Note: the PDK is modified. The flow below ran on IHP SG13G2 with a modified .lib file, in which the cells' delays, pin capacitances and power were randomly rescaled. The results are therefore not those of the original IHP SG13G2. The other PDK files (.lef, .gds, wire RC) are unchanged.

==> src/rtl/txpause_gate.sv <==
// TX-path AXI-Stream gate that holds off new frames while the link partner is paused.
// Frames already in flight complete; pause entries and paused cycles are counted.
module txpause_gate #(
    parameter int DATA_W = 64,
    parameter int KEEP_W = 8
) (
    input  logic              clk,
    input  logic              aresetn,
    input  logic              cfg_tx_pause_enable,
    input  logic              cfg_stats_clear,
    input  logic              rx_pause_active,
    input  logic [DATA_W-1:0] s_tdata,
    input  logic [KEEP_W-1:0] s_tkeep,
    input  logic              s_tvalid,
    input  logic              s_tlast,
    input  logic [0:0]        s_tuser,
    output logic              s_tready,
    output logic [DATA_W-1:0] m_tdata,
    output logic [KEEP_W-1:0] m_tkeep,
    output logic              m_tvalid,
    output logic              m_tlast,
    output logic [0:0]        m_tuser,
    input  logic              m_tready,
    output logic              tx_paused,
    output logic [15:0]       pause_event_count,
    output logic [31:0]       paused_cycle_count
);

    typedef enum logic [1:0] {
        s_idle,
        s_frame,
        s_paused
    } state_t;

    state_t state, next_state;
    logic   pause_req;
    logic   gate_open;
    logic   load;
    logic   enter_pause;

    assign pause_req = rx_pause_active & cfg_tx_pause_enable;

    // aresetn also gates ready so nothing is accepted while the block is held in reset.
    assign s_tready    = aresetn & gate_open & (~m_tvalid | m_tready);
    assign load        = s_tvalid & s_tready;
    assign enter_pause = (next_state == s_paused) && (state != s_paused);

    always_comb begin
        // NOTE: every output of this block gets a default first, so no path leaves a latch.
        next_state = state;
        gate_open  = 1'b0;
        unique case (state)
            s_idle: begin
                gate_open = ~pause_req;
                if (pause_req) begin
                    next_state = s_paused;
                end else if (load && !s_tlast) begin
                    next_state = s_frame;
                end
            end
            s_frame: begin
                gate_open = 1'b1;
                if (load && s_tlast) begin
                    next_state = pause_req ? s_paused : s_idle;
                end
            end
            s_paused: begin
                if (!pause_req) begin
                    next_state = s_idle;
                end
            end
            default: next_state = s_idle;
        endcase
    end

    // NOTE: sequential state uses non-blocking assignments only, so every flop samples pre-edge values.
    always_ff @(posedge clk or negedge aresetn) begin
        if (!aresetn) begin
            state     <= s_idle;
            tx_paused <= 1'b0;
        end else begin
            state     <= next_state;
            tx_paused <= (next_state == s_paused);
        end
    end

    // Single register slice; a held beat keeps draining even while paused.
    always_ff @(posedge clk or negedge aresetn) begin
        if (!aresetn) begin
            // NOTE: datapath registers are reset too, so the output bus reads zero out of reset.
            m_tdata  <= '0;
            m_tkeep  <= '0;
            m_tvalid <= 1'b0;
            m_tlast  <= 1'b0;
            m_tuser  <= '0;
        end else if (load) begin
            m_tdata  <= s_tdata;
            m_tkeep  <= s_tkeep;
            m_tvalid <= 1'b1;
            m_tlast  <= s_tlast;
            m_tuser  <= s_tuser;
        end else if (m_tready) begin
            m_tvalid <= 1'b0;
        end
    end

    // Saturating statistics; a clear wins over an increment in the same cycle.
    always_ff @(posedge clk or negedge aresetn) begin
        if (!aresetn) begin
            pause_event_count  <= '0;
            paused_cycle_count <= '0;
        end else if (cfg_stats_clear) begin
            pause_event_count  <= '0;
            paused_cycle_count <= '0;
        end else begin
            if (enter_pause && !(&pause_event_count)) begin
                pause_event_count <= pause_event_count + 16'd1;
            end
            if ((state == s_paused) && !(&paused_cycle_count)) begin
                paused_cycle_count <= paused_cycle_count + 32'd1;
            end
        end
    end

endmodule

==> config.mk <==
export PLATFORM = ihp-sg13g2
export DESIGN_NAME = txpause_gate
export DESIGN_NICKNAME = d
export VERILOG_FILES = /design/src/rtl/txpause_gate.sv
export SDC_FILE = /design/constraint.sdc
export NUM_CORES = 1
export LEC_CHECK = 0
export BUFFER_PORTS_ARGS = -buffer_cell sg13g2_buf_2
export CORE_MARGIN = 20
export CORE_UTILIZATION = 52
export CTS_BUF_LIST = sg13g2_buf_4 sg13g2_buf_8
export DETAILED_ROUTE_END_ITERATION = 8
export LIB_FILES = /design/modified/sg13g2_stdcell_typ_1p20V_25C.lib
export PLACE_DENSITY = 0.8
export RECOVER_POWER = 50
export SETUP_SLACK_MARGIN = 0.15
export SYNTH_ARGS = -nofsm -noshare
export SYNTH_HDL_FRONTEND = slang
export SYNTH_SLANG_ARGS = --single-unit
==> constraint.sdc <==
create_clock -name clk -period 1.57 [get_ports clk]
set_input_delay 0.314 -clock clk [delete_from_list [all_inputs] [get_ports clk]]
set_output_delay 0.314 -clock clk [all_outputs]
set_load 0.005 [all_outputs]
==> ihp-sg13g2_excerpts/config.mk <==
# From ihp-sg13g2/config.mk (excerpt)
# A value set with ?= is a default, which the design's own settings replace.
export DONT_USE_CELLS += \
sg13g2_lgcp_1 \
sg13g2_sighold \
sg13g2_slgcp_1 \
sg13g2_dfrbp_2
export IO_PLACER_V ?= Metal2
export IO_PLACER_H ?= Metal3
export CORE_MARGIN ?= 17.5
export PLACE_DENSITY ?= 0.65
export MIN_ROUTING_LAYER    ?= Metal2
export MAX_ROUTING_LAYER    ?= Metal5
==> ihp-sg13g2_excerpts/tech.lef <==
# From ihp-sg13g2/lef/sg13g2_tech.lef (excerpt)
LAYER Metal2
  TYPE ROUTING ;
  DIRECTION VERTICAL ;
  PITCH 0.48 ;
  WIDTH 0.20 ;
END Metal2
LAYER Metal3
  TYPE ROUTING ;
  DIRECTION HORIZONTAL ;
  PITCH 0.42 ;
  WIDTH 0.20 ;
END Metal3
LAYER Metal4
  TYPE ROUTING ;
  DIRECTION VERTICAL ;
  PITCH 0.48 ;
  WIDTH 0.20 ;
END Metal4
LAYER Metal5
  TYPE ROUTING ;
  DIRECTION HORIZONTAL ;
  PITCH 0.42 ;
  WIDTH 0.20 ;
END Metal5
# From ihp-sg13g2/lef/sg13g2_stdcell.lef (excerpt)
SITE CoreSite
  CLASS CORE ;
  SIZE 0.48 BY 3.78 ;
END CoreSite
==> ihp-sg13g2_excerpts/setRC.tcl <==
# From ihp-sg13g2/setRC.tcl (excerpt)
# kohm/um and pF/um, for estimates until the routed wires are extracted.
set_layer_rc -layer Metal2 -resistance 2.53519E-03 -capacitance 1.69121E-04
set_layer_rc -layer Metal3 -resistance 1.54329E-03 -capacitance 1.82832E-04
set_layer_rc -layer Metal4 -resistance 6.31424E-04 -capacitance 1.66454E-04
set_layer_rc -layer Metal5 -resistance 6.84051E-04 -capacitance 8.57431E-05
set_wire_rc -signal -resistance 2.07259E-03 -capacitance 1.73072E-04
set_wire_rc -clock -resistance 2.48603E-03 -capacitance 1.44812E-04
==> ihp-sg13g2_excerpts/modified/cells.lib <==
/* modified .lib: these are not the original PDK's values */
/* Excerpt of the modified library that the flow read. It holds, for a selection of cell families,
   the type with the most instances after synthesis. It also covers part of the worst setup path
   after synthesis. Delay tables are given for some arcs of that path, cut to the rows and columns
   near its slews and loads. Where several tables fit an arc's edges, the slowest sets its delay;
   tables that set no delay on this path are left out. The other tables are samples, cut to their
   first index points. Everything else is left out. */
/* /design/modified/sg13g2_stdcell_typ_1p20V_25C.lib (modified) */
library (sg13g2_stdcell_typ_1p20V_25C) {
  delay_model : table_lookup;
  capacitive_load_unit (1,pf);
  leakage_power_unit : "1pW";
  time_unit : "1ns";
  voltage_unit : "1V";
  nom_voltage : 1.2;
  power_lut_template (POWER_7x7ds1) {
    variable_1 : input_transition_time;
    variable_2 : total_output_net_capacitance;
  }
  lu_table_template (TIMING_DELAY_7x7ds1) {
    variable_1 : input_net_transition;
    variable_2 : total_output_net_capacitance;
  }
  power_lut_template (passive_POWER_7x1ds1) {
    variable_1 : input_transition_time;
  }
  cell (sg13g2_a21oi_1) {
    area : 9.072;
    cell_leakage_power : 100.74;
    pin (Y) {
      direction : "output";
      function : "!((A1*A2)+B1)";
      internal_power () {
        related_pin : "B1";
        rise_power (POWER_7x7ds1) {
          index_1 ("0.0186, 0.0966");
          index_2 ("0.001, 0.0234, 0.039");
          values ( \
            "0.00182997, 0.00219508, 0.0021614", \
            "0.00178146, 0.00199201, 0.0020312" \
          );
        }
      }
    }
    pin (A1) {
      direction : "input";
      capacitance : 0.0029235;
    }
    pin (A2) {
      direction : "input";
      capacitance : 0.00295801;
    }
    pin (B1) {
      direction : "input";
      capacitance : 0.00279194;
    }
  }
  cell (sg13g2_a221oi_1) {
    area : 14.5152;
    pin (Y) {
      direction : "output";
      function : "!((A1*A2)+(B1*B2)+C1)";
      timing () {
        related_pin : "A1";
        timing_sense : negative_unate;
        timing_type : combinational;
        when : "(A2 * B1 * !B2 * !C1)";
        cell_rise (TIMING_DELAY_7x7ds1) {
          index_1 ("0.0966, 0.174");
          index_2 ("0.001, 0.0234");
          values ( \
            "0.118921, 0.297264", \
            "0.136234, 0.317463" \
          );
        }
      }
    }
    pin (A1) {
      direction : "input";
      capacitance : 0.00287755;
    }
    pin (A2) {
      direction : "input";
      capacitance : 0.0029124;
    }
    pin (B1) {
      direction : "input";
      capacitance : 0.00283679;
    }
    pin (B2) {
      direction : "input";
      capacitance : 0.00292997;
    }
    pin (C1) {
      direction : "input";
      capacitance : 0.00277022;
    }
  }
  cell (sg13g2_and3_1) {
    area : 12.7008;
    pin (X) {
      direction : "output";
      function : "(A*B*C)";
      timing () {
        related_pin : "C";
        timing_sense : positive_unate;
        timing_type : combinational;
        cell_rise (TIMING_DELAY_7x7ds1) {
          index_1 ("0.0186, 0.0966");
          index_2 ("0.001, 0.0234");
          values ( \
            "0.0885508, 0.153359", \
            "0.11352, 0.178889" \
          );
        }
      }
    }
    pin (A) {
      direction : "input";
      capacitance : 0.00304286;
    }
    pin (B) {
      direction : "input";
      capacitance : 0.00301729;
    }
    pin (C) {
      direction : "input";
      capacitance : 0.00302698;
    }
  }
  cell (sg13g2_and4_1) {
    area : 14.5152;
    cell_leakage_power : 82.0309;
    pin (X) {
      direction : "output";
      function : "(A*B*C*D)";
    }
    pin (A) {
      direction : "input";
      capacitance : 0.00284372;
    }
    pin (B) {
      direction : "input";
      capacitance : 0.00299495;
    }
    pin (C) {
      direction : "input";
      capacitance : 0.00298943;
    }
    pin (D) {
      direction : "input";
      capacitance : 0.00299898;
    }
  }
  cell (sg13g2_buf_1) {
    area : 7.2576;
    cell_leakage_power : 46.3331;
    pin (X) {
      direction : "output";
      function : "A";
      timing () {
        related_pin : "A";
        timing_sense : positive_unate;
        timing_type : combinational;
        cell_rise (TIMING_DELAY_7x7ds1) {
          index_1 ("0.0966, 0.174, 0.3294");
          index_2 ("0.0234, 0.039, 0.0648");
          values ( \
            "0.10446, 0.135012, 0.185283", \
            "0.119545, 0.15004, 0.200395", \
            "0.141893, 0.17233, 0.222458" \
          );
        }
      }
    }
    pin (A) {
      direction : "input";
      capacitance : 0.00285187;
    }
  }
  cell (sg13g2_dfrbpq_1) {
    area : 48.9888;
    cell_leakage_power : 418.623;
    pin (Q) {
      direction : "output";
      function : "IQ";
      timing () {
        related_pin : "CLK";
        timing_sense : non_unate;
        timing_type : rising_edge;
        cell_rise (TIMING_DELAY_7x7ds1) {
          index_1 ("0.0186, 0.0966");
          index_2 ("0.001, 0.0234");
          values ( \
            "0.148496, 0.210478", \
            "0.184189, 0.246717" \
          );
        }
      }
    }
    pin (CLK) {
      direction : "input";
      capacitance : 0.00307434;
      internal_power () {
        rise_power (passive_POWER_7x1ds1) {
          index_1 ("0.0186, 0.0966");
          values ( \
            "0.00563387, 0.00543685" \
          );
        }
      }
    }
    pin (D) {
      direction : "input";
      capacitance : 0.00157578;
    }
    pin (RESET_B) {
      direction : "input";
      capacitance : 0.00564619;
    }
    ff (IQ,IQN) {
      clear : "RESET_B'";
      clocked_on : "CLK";
      next_state : "D";
    }
  }
  cell (sg13g2_inv_1) {
    area : 5.4432;
    cell_leakage_power : 45.9923;
    pin (Y) {
      direction : "output";
      function : "!(A)";
      timing () {
        related_pin : "A";
        timing_sense : negative_unate;
        timing_type : combinational;
        cell_rise (TIMING_DELAY_7x7ds1) {
          index_1 ("0.0186, 0.0966");
          index_2 ("0.001, 0.0234");
          values ( \
            "0.0176856, 0.0730113", \
            "0.0342567, 0.109546" \
          );
        }
      }
    }
    pin (A) {
      direction : "input";
      capacitance : 0.00289612;
    }
  }
  cell (sg13g2_mux2_1) {
    area : 18.144;
    cell_leakage_power : 123.169;
    pin (X) {
      direction : "output";
      function : "(!S*A0)+(S*A1)";
      timing () {
        related_pin : "S";
        timing_sense : negative_unate;
        timing_type : combinational;
        when : "(A0 * !A1)";
        cell_fall (TIMING_DELAY_7x7ds1) {
          index_1 ("0.0186, 0.0966");
          index_2 ("0.001, 0.0234, 0.039");
          values ( \
            "0.130291, 0.192403, 0.226362", \
            "0.161672, 0.223717, 0.257791" \
          );
        }
      }
      internal_power () {
        related_pin : "S";
        rise_power (POWER_7x7ds1) {
          index_1 ("0.0186, 0.0966");
          index_2 ("0.001, 0.0234");
          values ( \
            "0.00517376, 0.0053907", \
            "0.0051217, 0.00532764" \
          );
        }
      }
    }
    pin (A0) {
      direction : "input";
      capacitance : 0.00291958;
    }
    pin (A1) {
      direction : "input";
      capacitance : 0.00302884;
    }
    pin (S) {
      direction : "input";
      capacitance : 0.00530283;
    }
  }
  cell (sg13g2_nand4_1) {
    area : 10.8864;
    cell_leakage_power : 48.5331;
    pin (Y) {
      direction : "output";
      function : "!(A*B*C*D)";
      timing () {
        related_pin : "D";
        timing_sense : negative_unate;
        timing_type : combinational;
        cell_fall (TIMING_DELAY_7x7ds1) {
          index_1 ("0.0186, 0.0966");
          index_2 ("0.001, 0.0234");
          values ( \
            "0.0846154, 0.266108", \
            "0.11097, 0.295785" \
          );
        }
      }
    }
    pin (A) {
      direction : "input";
      capacitance : 0.00284232;
    }
    pin (B) {
      direction : "input";
      capacitance : 0.00298024;
    }
    pin (C) {
      direction : "input";
      capacitance : 0.00299878;
    }
    pin (D) {
      direction : "input";
      capacitance : 0.00296935;
    }
  }
  cell (sg13g2_nor2_1) {
    area : 7.2576;
    cell_leakage_power : 39.8033;
    pin (Y) {
      direction : "output";
      function : "!(A+B)";
    }
    pin (A) {
      direction : "input";
      capacitance : 0.00279743;
    }
    pin (B) {
      direction : "input";
      capacitance : 0.00268554;
    }
  }
  cell (sg13g2_nor2b_1) {
    area : 9.072;
    pin (Y) {
      direction : "output";
      function : "!(A+!B_N)";
      timing () {
        related_pin : "B_N";
        timing_sense : positive_unate;
        timing_type : combinational;
        cell_rise (TIMING_DELAY_7x7ds1) {
          index_1 ("0.0186, 0.0966");
          index_2 ("0.001, 0.0234");
          values ( \
            "0.0639826, 0.180847", \
            "0.0938318, 0.210917" \
          );
        }
      }
    }
    pin (A) {
      direction : "input";
      capacitance : 0.0026896;
    }
    pin (B_N) {
      direction : "input";
      capacitance : 0.00208466;
    }
  }
  cell (sg13g2_o21ai_1) {
    area : 9.072;
    cell_leakage_power : 111.443;
    pin (Y) {
      direction : "output";
      function : "!((A1+A2)*B1)";
      timing () {
        related_pin : "A1";
        timing_sense : negative_unate;
        timing_type : combinational;
        cell_rise (TIMING_DELAY_7x7ds1) {
          index_1 ("0.0186, 0.0966");
          index_2 ("0.001, 0.0234");
          values ( \
            "0.0414417, 0.138649", \
            "0.0591159, 0.15874" \
          );
        }
      }
    }
    pin (A1) {
      direction : "input";
      capacitance : 0.00364127;
    }
    pin (A2) {
      direction : "input";
      capacitance : 0.00360785;
    }
    pin (B1) {
      direction : "input";
      capacitance : 0.0034664;
    }
  }
  cell (sg13g2_or3_1) {
    area : 12.7008;
    cell_leakage_power : 63.4;
    pin (X) {
      direction : "output";
      function : "(A+B+C)";
      timing () {
        related_pin : "A";
        timing_sense : positive_unate;
        timing_type : combinational;
        cell_rise (TIMING_DELAY_7x7ds1) {
          index_1 ("0.0186, 0.0966, 0.174");
          index_2 ("0.001, 0.0234");
          values ( \
            "0.0626197, 0.128231", \
            "0.102279, 0.168273", \
            "0.129242, 0.196295" \
          );
        }
      }
    }
    pin (A) {
      direction : "input";
      capacitance : 0.00293148;
    }
    pin (B) {
      direction : "input";
      capacitance : 0.00285622;
    }
    pin (C) {
      direction : "input";
      capacitance : 0.00271548;
    }
  }
  cell (sg13g2_xnor2_1) {
    area : 14.5152;
    cell_leakage_power : 128.546;
    pin (Y) {
      direction : "output";
      function : "!(A^B)";
      timing () {
        related_pin : "A";
        timing_sense : non_unate;
        timing_type : combinational;
        cell_rise (TIMING_DELAY_7x7ds1) {
          index_1 ("0.0186, 0.0966");
          index_2 ("0.001, 0.0234, 0.039");
          values ( \
            "0.0331816, 0.113713, 0.168572", \
            "0.0499821, 0.133336, 0.188416" \
          );
        }
      }
    }
    pin (A) {
      direction : "input";
      capacitance : 0.00640884;
    }
    pin (B) {
      direction : "input";
      capacitance : 0.00580067;
    }
  }
}
The following results are with the modified .lib, not the original.
# Cells and area after synthesis, for the excerpt's cell types

Cells by type:

| cell type        | count | area of all instances (um^2) |
|---|---|---|
| dfrbpq_1         | 125   | 6,123.6 |
| mux2_1           | 94    | 1,705.5 |
| nor2_1           | 33    | 239.5 |
| a21oi_1          | 29    | 263.1 |
| buf_1            | 22    | 159.7 |
| inv_1            | 19    | 103.4 |
| nand4_1          | 18    | 196.0 |
| o21ai_1          | 18    | 163.3 |
| nor2b_1          | 17    | 154.2 |
| or3_1            | 12    | 152.4 |
| and4_1           | 5     | 72.6 |
| a221oi_1         | 3     | 43.5 |
| and3_1           | 3     | 38.1 |
| xnor2_1          | 1     | 14.5 |
| other types (16) | 84    | 872.7 |
| all cells        | 483   | 10,302.2 |

# Worst setup path after synthesis, arc by arc

Ideal clock, no wire load.

Path type: input-to-reg
Arrival at the input port: 0.3140 ns

Arc by arc:

| cell type | timing arc | edges        | input slew (ns) | load capacitance (pF) | arc delay (ns) |
|---|---|---|---|---|---|
| nor2b_1   | B_N -> Y   | rise -> rise | 0.0000          | 0.0062                | 0.0838 |
| nand4_1   | D -> Y     | rise -> fall | 0.0686          | 0.0117                | 0.1890 |
| a221oi_1  | A1 -> Y    | fall -> rise | 0.1665          | 0.0060                | 0.1748 |
| buf_1     | A -> X     | rise -> rise | 0.1266          | 0.0290                | 0.1214 |
| and3_1    | C -> X     | rise -> rise | 0.0889          | 0.0054                | 0.1237 |
| mux2_1    | S -> X     | rise -> fall | 0.0365          | 0.0016                | 0.1391 |

Arrival: 1.1457 ns
Required time: 1.4549 ns
Setup slack: 0.3091 ns

The following results are with the modified .lib, not the original.
==> impl_results.rst <==
.. list-table::
   :header-rows: 1

   * - Metric
     - Value
   * - Antenna violations before repair
     - 0
   * - Sum of net half-perimeters after detailed placement
     - 19300 µm
   * - Violations in the final reports
     - fanout limit
   * - Complex-gate fraction of the synthesized area
     - 5.18%
   * - Most common cell on crit path
     - sg13g2_nand4_1
   * - Floorplan core area
     - 0.0191 mm²
   * - Maximum fanout along the worst path
     - 8
   * - Cell-internal power
     - 4.11 mW
   * - Latest clock arrival within the worst-skew pair
     - 0.21 ns
   * - Metal2 Usage GRT
     - 24.2%
   * - Count of maximum capacitance violations
     - 0
   * - Run status
     - finished with violations
   * - Effective utilization at floorplan
     - 54.0%
   * - Metal3 track demand over resource
     - 16.6%
   * - Post-synth cell types
     - 30
   * - Aggregate global-route resource usage
     - 10.0%
   * - Final count of pins violating max slew
     - 0
   * - Setup crit end kind
     - flip-flop
   * - Synth area leaders
     - sg13g2_dfrbpq_1, sg13g2_mux2_1, sg13g2_a21oi_1, sg13g2_nor2_1, sg13g2_nand4_1
   * - Number of design-rule violations left by the first detailed-router iteration
     - 267
   * - Final sum of negative setup slack
     - 0 ns
   * - Sw frac
     - 31.0%
   * - Average cell area after synthesis
     - 21.3 µm²
   * - Nets
     - 859
   * - Gr ovfl total
     - 0
   * - Worst-path cell chain
     - nand4_1 > buf_2 > buf_1 > or4_1 > nor4_2 > nand4_1 > mux2_1
   * - Final Skew
     - 0.00408 ns
   * - Fin cells
     - 779
   * - Nature of the critical path startpoint
     - flip-flop
   * - Share of the clock period used by the worst path after layout
     - 85.5%
   * - Sequential share of power
     - 45.7%
   * - Cell area after technology mapping
     - 0.0103 mm²
   * - Register-to-register path setup slack
     - 0.23 ns
   * - Ratio of cells with drive above 1 in the final layout
     - 21.7%
   * - ANT cells
     - 0
   * - Width of the die
     - 181 µm
   * - Yosys reg bits
     - 125
   * - Sink Count
     - 125
   * - Die span in y
     - 181 µm
   * - Worst endpoint data arrival time
     - 1.44 ns
   * - Actual slew at the worst max-slew pin
     - 0.332 ns
   * - Number of design rule violations left after detail routing
     - 0
   * - Residual antenna-violating net count after detailed routing
     - 0
   * - Setup Viol. Count Final
     - 0
   * - I/O pins
     - 206
   * - Final hold violation count
     - 0
   * - RD Place Congestion
     - 0.651
   * - Startpoint-to-endpoint class of the critical path
     - flip-flop to flip-flop
   * - Fraction of the yosys area taken by sequential cells
     - 59.4%
   * - Clk slew on worst S/H paths
     - 0.02 ns
   * - Largest net degree at the start of global routing
     - 17
   * - Vias
     - 4810
   * - Maximum achievable frequency
     - 745 MHz
   * - Cell depth of the worst hold path
     - 2
   * - Die Footprint
     - 0.0327 mm²
   * - Share of total power in combinational logic
     - 12.4%
   * - Pins over their fanout limit
     - 1
   * - Path length in cells of the critical path
     - 7
   * - Worst R2R Path Depth
     - 7
   * - Share of the synthesized netlist area taken by xor and xnor gates
     - 0.282%
   * - Net count after synthesis
     - 564
   * - Busiest metal layer after global routing
     - Metal2
   * - Number of buffers added by the clock tree synthesis step
     - 49
   * - First-pass GRT wire length
     - 37400 µm
   * - Via count of the first global-routing pass
     - 5001
   * - Clock root buffer
     - sg13g2_buf_8
   * - Number of detailed-route iterations in the first pass
     - 4
   * - Quantity of I/O buffers inserted on ports
     - 205
   * - Clock group share of total power
     - 41.9%
   * - Area share of the leading cell type in the synthesized netlist
     - 59.4%
   * - PD cells
     - 443 mW/mm²
   * - Drt via density
     - 6.17
   * - Multiplexer area fraction after synthesis
     - 16.6%
   * - Placed cells
     - 720
   * - Max-slew headroom at the worst pin
     - 86.8%
   * - Hold crit path type
     - input port to flip-flop
   * - Leak Pwr
     - 215 nW
   * - Setup repair after global routing missed its margin
     - no
   * - TritonCTS clock tree
     - built
   * - Total of warnings raised by yosys
     - 1
   * - Delay-heaviest family, CP
     - simple AND/OR/NAND/NOR gates
   * - Cell taking the most area after synthesis
     - sg13g2_dfrbpq_1
   * - Std-Cell Rows
     - 36
   * - Global-route track usage on Metal4
     - 0.0410%
   * - Critical Path Max Stage Delay
     - 0.23 ns
   * - Largest family of logic cells by synthesized area
     - multiplexers
   * - Routed length per instance
     - 31.7 µm
   * - Final Instance Area
     - 0.0134 mm²
   * - Switching Power
     - 1.84 mW
   * - Area added between synthesis and finish
     - 30.4%
   * - Critical path data required time
     - 1.66 ns
   * - Buf+Inv Stages, Crit Path
     - 2
   * - Minimum clock period
     - 1.34 ns
   * - Count of H-tree levels built during CTS
     - 5
   * - Post-synthesis share of cell area spent on and, or, nand and nor gates
     - 15.1%
   * - Slowest library cell on the worst path
     - sg13g2_dfrbpq_1
   * - Maximum clock path buffer count
     - 3
   * - Placement-stage cell area
     - 0.0124 mm²
   * - Number of tap cells inserted
     - 0
   * - Detailed Route WL
     - 24700 µm
   * - Peak ir drop on the vdd network
     - 6150 µV
   * - Number of instances in the synthesized netlist
     - 483
cell families after synthesis:
logic type	count (synthesis)
xor gates and xnor gates	2
buffers and inverters	47
DFF	125
muxes	94
and+or+nand+nor	160
AOI/OAI and AO/OA	55
timing repair:
item,in CTS,in global routing
pin swaps,2,1
hold buffers,0,0
gates resized for setup,0,2
setup buffers,5,2
setup endpoints to repair,1,7
area by class of cell:
class | instances | area, µm²
Sequential cell | 125 | 6120
Fill cell | 900 | 5640
Multi-Input combinational cell | 311 | 3850
Timing Repair Buffer | 272 | 2190
Clock buffer | 49 | 1160
Inverter | 19 | 103
Clock inverter | 3 | 16.3
flip-flops by register name, summed over array words and instances (netlist names):
signal / count
m_tlast: 1
m_tuser: 1
paused_cycle_count: 32
state: 2
m_tdata: 64
m_tkeep: 8
pause_event_count: 16
m_tvalid: 1
through the flow:
step	hold slack [ns]	setup WS, ns	util [%]	power (mW)
6_report	0.234	0.227	70.5	5.95
5_1_grt	0.225	0.162	70.5	6.25
2_1_floorplan	0.263	0.309	-	2.95
3_5_place_dp	0.294	0.0841	64.8	3.51
3_3_place_gp	0.291	0.171	64.8	3.48
4_1_cts	0.221	0.212	71.2	6.05
final timing paths:
| path | startpoint | to |
|---|---|---|
| setup / recovery | paused_cycle_count[0] | paused_cycle_count[18] |
| hold / removal | s_tlast | state[0] |
| setup reg to reg | paused_cycle_count[0] | paused_cycle_count[18] |
| hold reg to reg | m_tdata[56] | m_tdata[56] |
| min in group asynchronous | aresetn | pause_event_count[13] |
| max in group asynchronous | aresetn | m_tdata[62] |
cell usage after synthesis, drive strengths merged:
master and count:
nand3b 5, or3 12, and2 4, nand2b 3, or4 3, a21o 5
and4 5, inv 19, nor4 12, dfrbpq 125, nor2 33, nor3 12
nand4 18, nand3 18, a221oi 3, o21ai 18, buf 28, or2 3
xnor2 1, and3 3, a21oi 29, xor2 1, nand2 12, mux2 94
nor2b 17
power by group through the flow:
stage | registers [mW] | clock network (mW) | logic [mW]
after floorplan | 2.70 | 0 | 0.251
after global placement | 2.71 | 0 | 0.762
after detailed placement | 2.74 | 0 | 0.775
after CTS | 2.73 | 2.51 | 0.802
after global routing | 2.76 | 2.67 | 0.813
final | 2.72 | 2.49 | 0.735
metal layers:
layer	vias to the layer above	wire [µm]
Metal1	2426	-
Metal2	2312	12900
Metal4	0	281
Metal3	72	11600
Metal5	-	0
cell usage in the layout (no fill, tap or decap), types with 3 or more instances in the layout:
| cell type | n |
|---|---|
| sg13g2_buf_1 | 156 |
| sg13g2_dfrbpq_1 | 125 |
| sg13g2_buf_2 | 115 |
| sg13g2_mux2_1 | 94 |
| sg13g2_buf_8 | 49 |
| sg13g2_nor2_1 | 33 |
| sg13g2_a21oi_1 | 29 |
| sg13g2_inv_1 | 22 |
| sg13g2_o21ai_1 | 18 |
| sg13g2_nand4_1 | 18 |
| sg13g2_nand3_1 | 18 |
| sg13g2_nor2b_1 | 17 |
| sg13g2_nand2_1 | 12 |
| sg13g2_or3_1 | 12 |
| sg13g2_nor3_1 | 11 |
| sg13g2_nor4_1 | 9 |
| sg13g2_nand3b_1 | 5 |
| sg13g2_and4_1 | 5 |
| sg13g2_a21o_1 | 5 |
| sg13g2_and2_1 | 4 |
| sg13g2_nand2b_1 | 3 |
| sg13g2_and3_1 | 3 |
| sg13g2_or2_1 | 3 |
| sg13g2_a221oi_1 | 3 |
| sg13g2_nor4_2 | 3 |
| sg13g2_or4_1 | 3 |
Note: power is estimated with default switching activity, not from simulation.
